File: src/rtl/uart_pkg.sv
// Shared constants for the UART transmit arbiter: state encoding, default
// sizing and the byte width used on every data path.
package uart_pkg;

    localparam int BYTE_W             = 8;
    localparam int DEF_NUM_REQ        = 4;
    localparam int DEF_TIMEOUT_CYCLES = 16;

    // Arbiter state encoding (2-bit, kept as plain constants for legacy tools)
    localparam logic [1:0] ST_IDLE       = 2'd0;
    localparam logic [1:0] ST_WAIT_START = 2'd1;
    localparam logic [1:0] ST_WAIT_DONE  = 2'd2;

endpackage

File: src/rtl/uart_tx_arbiter_rr_pick.sv
// Combinational round-robin picker: scans the request vector starting one
// past the last granted index, wrapping from NUM_REQ-1 back to 0.
module rr_pick
    import uart_pkg::*;
#(
    parameter int NUM_REQ = DEF_NUM_REQ,
    parameter int IDX_W   = $clog2(NUM_REQ)
) (
    input  logic [NUM_REQ-1:0] req,
    input  logic [IDX_W-1:0]   ptr,
    output logic [IDX_W-1:0]   grant,
    output logic               any_req
);

    int               cand;
    logic [IDX_W-1:0] cand_idx;

    // First requester found after the pointer wins; the pointer itself is checked last
    always_comb begin
        // NOTE: every output gets a default before the loop so no latch is inferred.
        grant    = '0;
        any_req  = 1'b0;
        cand     = 0;
        cand_idx = '0;
        for (int i = 1; i <= NUM_REQ; i++) begin
            cand     = (int'(ptr) + i) % NUM_REQ;
            cand_idx = IDX_W'(cand);
            if (!any_req && req[cand_idx]) begin
                any_req = 1'b1;
                grant   = cand_idx;
            end
        end
    end

endmodule

File: src/rtl/uart_tx_arbiter.sv
// Round-robin arbiter handing a single UART transmitter to NUM_REQ byte
// requesters. Optional start-acknowledge watchdog enabled by defining
// UART_TX_ARB_TIMEOUT_EN; without it WAIT_START waits indefinitely and
// Timeout_Err is tied low.
module uart_tx_arbiter
    import uart_pkg::*;
#(
    parameter int NUM_REQ        = DEF_NUM_REQ,
    parameter int TIMEOUT_CYCLES = DEF_TIMEOUT_CYCLES
) (
    input  logic                       Clock,
    input  logic                       Reset,
    input  logic [NUM_REQ-1:0]         Req_Valid,
    input  logic [BYTE_W*NUM_REQ-1:0]  Req_Data,
    output logic [NUM_REQ-1:0]         Req_Ready,
    output logic                       TX_Send,
    output logic [BYTE_W-1:0]          TX_Byte,
    input  logic                       TX_Active,
    output logic [$clog2(NUM_REQ)-1:0] Grant_Id,
    output logic                       Busy,
    output logic                       Tx_Done,
    output logic                       Timeout_Err
);

    localparam int IDX_W = $clog2(NUM_REQ);

    // Reject configurations the arbiter is not built for at elaboration time
    if (NUM_REQ < 2 || NUM_REQ > 8 || TIMEOUT_CYCLES < 1) begin : g_bad_cfg
        $error("uart_tx_arbiter: NUM_REQ must be 2..8 and TIMEOUT_CYCLES >= 1");
    end

    logic [1:0]       state;
    logic [IDX_W-1:0] rr_ptr;
    logic [IDX_W-1:0] pick_idx;
    logic             pick_any;

`ifdef UART_TX_ARB_TIMEOUT_EN
    localparam int CNT_W = $clog2(TIMEOUT_CYCLES + 1);
    logic [CNT_W-1:0] wait_cnt;
`endif

    rr_pick #(
        .NUM_REQ (NUM_REQ),
        .IDX_W   (IDX_W)
    ) u_rr_pick (
        .req     (Req_Valid),
        .ptr     (rr_ptr),
        .grant   (pick_idx),
        .any_req (pick_any)
    );

    assign Busy = (state != ST_IDLE);

    // Arbiter FSM: grant in IDLE, wait for the transmitter to start, then to finish
    always_ff @(posedge Clock) begin
        if (Reset) begin
            // NOTE: sequential state uses non-blocking assignments so every register sees pre-edge values.
            state     <= ST_IDLE;
            rr_ptr    <= IDX_W'(NUM_REQ - 1);
            TX_Send   <= 1'b0;
            Req_Ready <= '0;
            TX_Byte   <= '0;
            Grant_Id  <= '0;
            Tx_Done   <= 1'b0;
`ifdef UART_TX_ARB_TIMEOUT_EN
            Timeout_Err <= 1'b0;
            wait_cnt    <= '0;
`endif
        end else begin
            // Strobes are single-cycle: low unless re-asserted below
            TX_Send   <= 1'b0;
            Req_Ready <= '0;
            Tx_Done   <= 1'b0;
`ifdef UART_TX_ARB_TIMEOUT_EN
            Timeout_Err <= 1'b0;
`endif
            case (state)
                ST_IDLE: begin
                    // A busy transmitter (e.g. mid-frame across our reset) blocks any grant
                    if (!TX_Active && pick_any) begin
                        TX_Byte   <= Req_Data[BYTE_W*pick_idx +: BYTE_W];
                        TX_Send   <= 1'b1;
                        Req_Ready <= NUM_REQ'(1) << pick_idx;
                        Grant_Id  <= pick_idx;
                        rr_ptr    <= pick_idx;
                        state     <= ST_WAIT_START;
`ifdef UART_TX_ARB_TIMEOUT_EN
                        wait_cnt  <= '0;
`endif
                    end
                end
                ST_WAIT_START: begin
                    if (TX_Active) begin
                        state <= ST_WAIT_DONE;
                    end
`ifdef UART_TX_ARB_TIMEOUT_EN
                    else if (wait_cnt == CNT_W'(TIMEOUT_CYCLES - 1)) begin
                        // Byte is dropped; the pointer keeps the failed grant
                        state       <= ST_IDLE;
                        Timeout_Err <= 1'b1;
                    end else begin
                        wait_cnt <= wait_cnt + 1'b1;
                    end
`endif
                end
                ST_WAIT_DONE: begin
                    if (!TX_Active) begin
                        state   <= ST_IDLE;
                        Tx_Done <= 1'b1;
                    end
                end
                default: state <= ST_IDLE;
            endcase
        end
    end

`ifndef UART_TX_ARB_TIMEOUT_EN
    assign Timeout_Err = 1'b0;
`endif

endmodule
File: config.mk
export PLATFORM = asap7
export DESIGN_NAME = uart_tx_arbiter
export DESIGN_NICKNAME = d
export VERILOG_FILES = /design/src/rtl/uart_pkg.sv /design/src/rtl/uart_tx_arbiter_rr_pick.sv /design/src/rtl/uart_tx_arbiter.sv
export SDC_FILE = /design/constraint.sdc
export NUM_CORES = 1
export LEC_CHECK = 0
export BUFFER_PORTS_ARGS = -buffer_cell BUFx4_ASAP7_75t_R
export CORE_MARGIN = 1.5
export CORE_UTILIZATION = 45
export CORNER = TC
export DETAILED_ROUTE_END_ITERATION = 16
export MAX_ROUTING_LAYER = M5
export PLACE_DENSITY = 0.78
export REMOVE_ABC_BUFFERS = 1
export SETUP_SLACK_MARGIN = 50.0
export SKIP_LAST_GASP = 1
export SYNTH_ARGS = -nofsm -noshare
export SYNTH_HDL_FRONTEND = slang
export SYNTH_HIERARCHICAL = 1
export SYNTH_MINIMUM_KEEP_SIZE = 0
export SYNTH_SLANG_ARGS = --single-unit
File: constraint.sdc
# times in ps, capacitances in fF
create_clock -name Clock -period 270 [get_ports Clock]
set_input_delay 54 -clock Clock [delete_from_list [all_inputs] [get_ports Clock]]
set_output_delay 54 -clock Clock [all_outputs]
set_load 1 [all_outputs]
==> impl_metrics.env, run 1 <==
export IMPL_path_class="reg -> reg"
export IMPL_timing_max_cap_violations=0
export IMPL_crit_path_frequent_cell="INVx2"
export IMPL_slowest_delay_ps=63
export IMPL_syn_area_per_cell_sq_um=0.134
export IMPL_diodes=0
export IMPL_status="finished with violations"
export IMPL_skew_ps=4.41
export IMPL_finalInstanceArea_sq_um=26.9
export IMPL_cts_buffers=3
export IMPL_detail_route_drc_violations=0
export IMPL_fin_crit_sh=1.07
export IMPL_first_iter_violations=30
export IMPL_maxClockFrequency_mhz=3450
export IMPL_timing_rr_start="rr_ptr[1]"
export IMPL_grt_pass1_wl_um=666
export IMPL_io_pins=57
export IMPL_violations="negative setup slack"
export IMPL_dp_hpwl_um=339
export IMPL_area_growth_pct=44.9
export IMPL_worstSetupStartpointType="register"
export IMPL_clk_latency_ps=48
export IMPL_rsz0062_at_grt="yes"
export IMPL_endpoint_kind="register"
export IMPL_ir_drop_v=0.00361
export IMPL_wire_per_inst_um=1.62
export IMPL_cts_tree="built"
export IMPL_wl_um=409
export IMPL_setup_ws_ps=-19.7
export IMPL_nFillCells=196
export IMPL_slew_viol_final=0
export IMPL_die_h_um=9.42
export IMPL_dr_pass1_iters=2
export IMPL_fin_nets=246
export IMPL_arrival_ps=325
export IMPL_p_per_area_mw_per_mm2=8980
export IMPL_async_flop_share=0
export IMPL_synth_area_leaders="DFFHQNx1 (31%), AO211x2 (20%), AND2x2 (8.0%)"
export IMPL_yosys_warnings=33
export IMPL_cts_buffer_depth=2
export IMPL_rows=23
export IMPL_seq_area_frac_synth=0.314
export IMPL_cts_root_buf="BUFx2"
export IMPL_grt_pass1_vias=1494
export IMPL_wl_m2_um=140
export IMPL_cp_required_ps=306
export IMPL_synth_cell_types=28
export IMPL_via_count=1407
export IMPL_clkSinkCount=20
export IMPL_synth_area_sq_um=18.6
export IMPL_multi_input_area_sq_um=10.6
export IMPL_ys_ff_latch=20
export IMPL_dieWidth_um=9.42
export IMPL_grt_usage=0.0768
export IMPL_final_hold_violation_count=0
export IMPL_grt_max_degree=20
export IMPL_hold_buffers=0
export IMPL_timing_final_crit_period_ps=290
export IMPL_wl_m4_um=47
export IMPL_finalPower_uw=242
export IMPL_seq_area_sq_um=5.83
export IMPL_slowest_stage="DFFHQNx1"
export IMPL_whs_ps=31.3
export IMPL_synth_area_leader_cell="DFFHQNx1"
export IMPL_worst_pin_slew_ps=52.3
export IMPL_antenna_left=0
export IMPL_start_util=0.469
export IMPL_worstHoldStart="Reset"
export IMPL_synth_top_flop_cell="DFFHQNx1"
export IMPL_worstSetupStartpoint="rr_ptr[1]"
export IMPL_port_buffers=55
export IMPL_path_max_fanout=10
export IMPL_die_area_sq_um=88.8
export IMPL_place_area_sq_um=25.6
export IMPL_gr_total_overflow=0
export IMPL_path_cells="INVx2 -> INVx2 -> OR3x1 -> OA211x2 -> AOI21x1 -> BUFx6f -> AND2x2 -> AO211x2 -> AO32x2"
export IMPL_viasPerCell=5.58
export IMPL_dp_cells=240
export IMPL_setup_viol=12
export IMPL_drive_gt1_frac=0.641
export IMPL_htreeDepth=1
export IMPL_relSlewSlack=0.837
export IMPL_layout_cells_non_filler=252
export IMPL_hold_path_class="in -> reg"
export IMPL_core_region_area_sq_um=39.6
export IMPL_netlist_instances=139
export IMPL_path_clk_slew_ps=37
export IMPL_gp_congestion=0.540
export IMPL_wl_m3_um=193
export IMPL_synth_top_area_frac=0.314
export IMPL_leakagePower_uw=0.0247
power by group:
part | internal, uW | total, uW | switching (uW)
logic | 59.4 | 99.0 | 39.6
registers | 96.8 | 101 | 4.16
clock network | 13.1 | 41.8 | 28.7
total | 169 | 242 | 72.5
final cells by class:
class,count,area share
Multi-Input combinational cell,79,0.395
Timing Repair Buffer,71,0.269
Sequential cell,20,0.217
Inverter,31,0.0569
Tap cell,46,0.0498
Clock buffer,3,0.00813
Clock inverter,1,0.00271
Tie cell,1,0.00163
final timing paths:
kind              cells after the start  slack (ps)           to
setup / recovery                      9         -20   TX_Byte[0]
hold / removal                        2          31  Grant_Id[0]
setup reg to reg                      9         -20   TX_Byte[0]
hold reg to reg                       1          58  Grant_Id[0]
synth_stat cells (2+ instances only):
cell      number
AND2x2        17
AND3x1         2
AND3x2         4
AND4x2         2
AO211x2       16
AO21x1         4
AO32x1         4
AO32x2         5
AOI211x1       2
BUFx2          4
BUFx3          2
BUFx6f         2
DFFHQNx1      20
INVx1         29
INVx5          2
NOR2x1         9
OA211x2        2
OA31x2         2
OAI21x1        2
sequential cells by signal, indices dropped and copies added (netlist names):
| signal | count |
|---|---|
| TX_Send | 1 |
| Tx_Done | 1 |
| rr_ptr | 2 |
| state | 2 |
| Grant_Id | 2 |
| Req_Ready | 4 |
| TX_Byte | 8 |
metal layers:
layer | global-route usage | share of wire
M4 | 0.0310 | 0.11
M3 | 0.121 | 0.47
M7 | - | 0
M6 | - | 0
M5 | 0.0326 | 0.066
M2 | 0.104 | 0.34
cell usage in the layout, fill, tap and decap left out, types with 2 or more instances in the layout:
cell type / Yosys / routed
BUFx4: 0 / 54
INVx1: 29 / 26
DFFHQNx1: 20 / 20
AO211x2: 16 / 16
AND2x2: 17 / 14
BUFx3: 2 / 13
NOR2x1: 9 / 9
AO32x2: 5 / 5
AND2x4: 1 / 4
AO32x1: 4 / 4
AND3x2: 4 / 4
BUFx6f: 2 / 4
AO21x1: 4 / 4
INVx2: 0 / 3
BUFx2: 4 / 3
AND4x2: 2 / 2
AOI211x1: 2 / 2
OA211x2: 2 / 2
AND3x1: 2 / 2
OA31x2: 2 / 2
OAI21x1: 2 / 2
cells by family (layout without fill, tap and decap cells):
| family | count (synthesis) | in the layout | share of synthesized area |
|---|---|---|---|
| xor+xnor | 1 | 1 | 0.00863 |
| other cells | 1 | 1 | 0.00235 |
| compound gates | 39 | 39 | 0.359 |
| simple gates | 39 | 39 | 0.195 |
| flops | 20 | 20 | 0.314 |
| buf+inv | 39 | 106 | 0.120 |
critical path, delay by kind of cell, from the launching register on:
family,cells,cell delay [ps]
AOI/OAI and AO/OA,4,108
and+or+nand+nor,2,50
buffers and inverters,3,54
DFF,1,63
what timing repair did:
item                                    in CTS  in global routing
pin swaps                                    4                  1
setup buffers                                5                  2
gates cloned                                 1                  0
resized for setup                            9                  2
endpoints found under the setup margin      17                 17
stage by stage:
| step | setup slack, ps | setup TNS [ps] | util |
|---|---|---|---|
| after floorplan | -63.8 | -765 | - |
| after global placement | -18.9 | -168 | 0.647 |
| after detailed placement | -24.8 | -231 | 0.647 |
| after CTS | -19.7 | -154 | 0.675 |
| after global routing | -28.1 | -272 | 0.680 |
| final | -19.7 | -154 | 0.680 |
Power figures use the tool's default switching activity.
==> run 2: changes to the inputs <==
--- a/config.mk
+++ b/config.mk
@@ -5,6 +5,7 @@
 export SDC_FILE = /design/constraint.sdc
 export NUM_CORES = 1
 export LEC_CHECK = 0
+export ABC_AREA = 0
 export BUFFER_PORTS_ARGS = -buffer_cell BUFx4_ASAP7_75t_R
 export CORE_MARGIN = 1.5
 export CORE_UTILIZATION = 45
@@ -14,6 +15,7 @@
 export PLACE_DENSITY = 0.78
 export REMOVE_ABC_BUFFERS = 1
 export SETUP_SLACK_MARGIN = 50.0
+export SKIP_CTS_REPAIR_TIMING = 1
 export SKIP_LAST_GASP = 1
 export SYNTH_ARGS = -nofsm -noshare
 export SYNTH_HDL_FRONTEND = slang
==> impl_metrics.env, run 2 (synthesized netlist as in run 1, its figures left out) <==
export IMPL_core_region_area_sq_um=39.6
export IMPL_cts_buffer_depth=2
export IMPL_worstSetupStartpointType="register"
export IMPL_gp_congestion=0.540
export IMPL_ir_drop_v=0.00343
export IMPL_worst_pin_slew_ps=53.8
export IMPL_whs_ps=31.5
export IMPL_first_iter_violations=18
export IMPL_p_per_area_mw_per_mm2=9030
export IMPL_grt_pass1_vias=1448
export IMPL_wl_m3_um=207
export IMPL_timing_max_cap_violations=0
export IMPL_setup_viol=12
export IMPL_htreeDepth=1
export IMPL_arrival_ps=332
export IMPL_hold_path_class="in -> reg"
export IMPL_final_hold_violation_count=0
export IMPL_clk_latency_ps=48
export IMPL_endpoint_kind="register"
export IMPL_dr_pass1_iters=2
export IMPL_fin_nets=245
export IMPL_status="finished with violations"
export IMPL_cts_buffers=3
export IMPL_path_class="reg -> reg"
export IMPL_start_util=0.469
export IMPL_detail_route_drc_violations=0
export IMPL_maxClockFrequency_mhz=3380
export IMPL_skew_ps=4.15
export IMPL_grt_max_degree=20
export IMPL_grt_usage=0.0739
export IMPL_die_area_sq_um=88.8
export IMPL_drive_gt1_frac=0.639
export IMPL_rsz0062_at_grt="yes"
export IMPL_violations="negative setup slack"
export IMPL_cts_root_buf="BUFx2"
export IMPL_rows=23
export IMPL_reg_top3="TX_Byte (8), Req_Ready (4)"
export IMPL_mostFrequentLayoutCell="BUFx4"
export IMPL_grt_pass1_wl_um=640
export IMPL_finalPower_uw=243
export IMPL_final_cell_mix="BUFx4 (54), INVx1 (26), DFFHQNx1 (20)"
export IMPL_port_buffers=55
export IMPL_slew_viol_final=0
export IMPL_max_flop_register="TX_Byte"
export IMPL_diodes=0
export IMPL_wl_m2_um=149
export IMPL_fin_crit_sh=1.09
export IMPL_wire_per_inst_um=1.71
export IMPL_viasPerCell=5.68
export IMPL_die_h_um=9.42
export IMPL_clkSinkCount=20
export IMPL_via_count=1426
export IMPL_wl_m4_um=45
export IMPL_dp_hpwl_um=339
export IMPL_timing_final_crit_period_ps=296
export IMPL_wl_um=429
export IMPL_dieWidth_um=9.42
export IMPL_cp_required_ps=306
export IMPL_setup_ws_ps=-25.6
export IMPL_gr_total_overflow=0
export IMPL_path_max_fanout=5
export IMPL_leakagePower_uw=0.0248
export IMPL_cts_tree="built"
export IMPL_io_pins=57
export IMPL_dr_max_layer_used="M5"
export IMPL_largest_register_ffs=8
export IMPL_area_growth_pct=44.9
export IMPL_antenna_left=0
export IMPL_post_place_ws_ps=-24.8
export IMPL_path_clk_slew_ps=37
export IMPL_relSlewSlack=0.832
run 2: path summary, 6_finish.rpt:
check	from	to	slack (ps)	depth (start not counted)
max	rr_ptr[1]	TX_Byte[0]	-26	9
min	TX_Active	state[1]	31	2
max reg2reg	rr_ptr[1]	TX_Byte[0]	-26	9
min reg2reg	Grant_Id[0]	Grant_Id[0]	58	1
run 2: report_power, final:
group	total (uW)	internal [uW]	leakage [uW]	switching, uW
Sequential	101	96.8	0.00446	4.26
Combinational	100	59.5	0.0200	40.6
Clock	41.9	13.1	0.000281	28.8
Total	243	169	0.0248	73.6
run 2: critical path, stage by stage, from the launching register on:
cell	delay (ps)
DFFHQNx1	64
INVx2	16
BUFx3	21
AO21x1	19
OA211x2	38
AOI21x1	24
BUFx6f	29
AND2x4	21
AO211x2	22
AO32x2	27
run 2: final cells by class:
cell class,count,area [sq um]
Clock buffer,3,0.219
Clock inverter,1,0.0729
Fill cell,206,12.7
Inverter,31,1.56
Multi-Input combinational cell,79,10.7
Sequential cell,20,5.83
Tap cell,46,1.34
Tie cell,1,0.0437
Timing Repair Buffer,70,7.14
run 2: stage by stage:
stage               TNS [ps]  utilization  cells  area (sq um)
finish                  -214        0.680    251          26.9
global route            -306        0.680    251          26.9
CTS                     -245        0.654    244          25.9
detailed placement      -231        0.647    240          25.6
global placement        -168        0.647    240          25.6
floorplan               -765            -    131          17.8
run 2: layer usage:
metal,vias up,track usage
M2,709,0.100
M3,88,0.114
M7,-,-
M1,602,-
M5,0,0.0331
M6,0,-
M4,27,0.0310
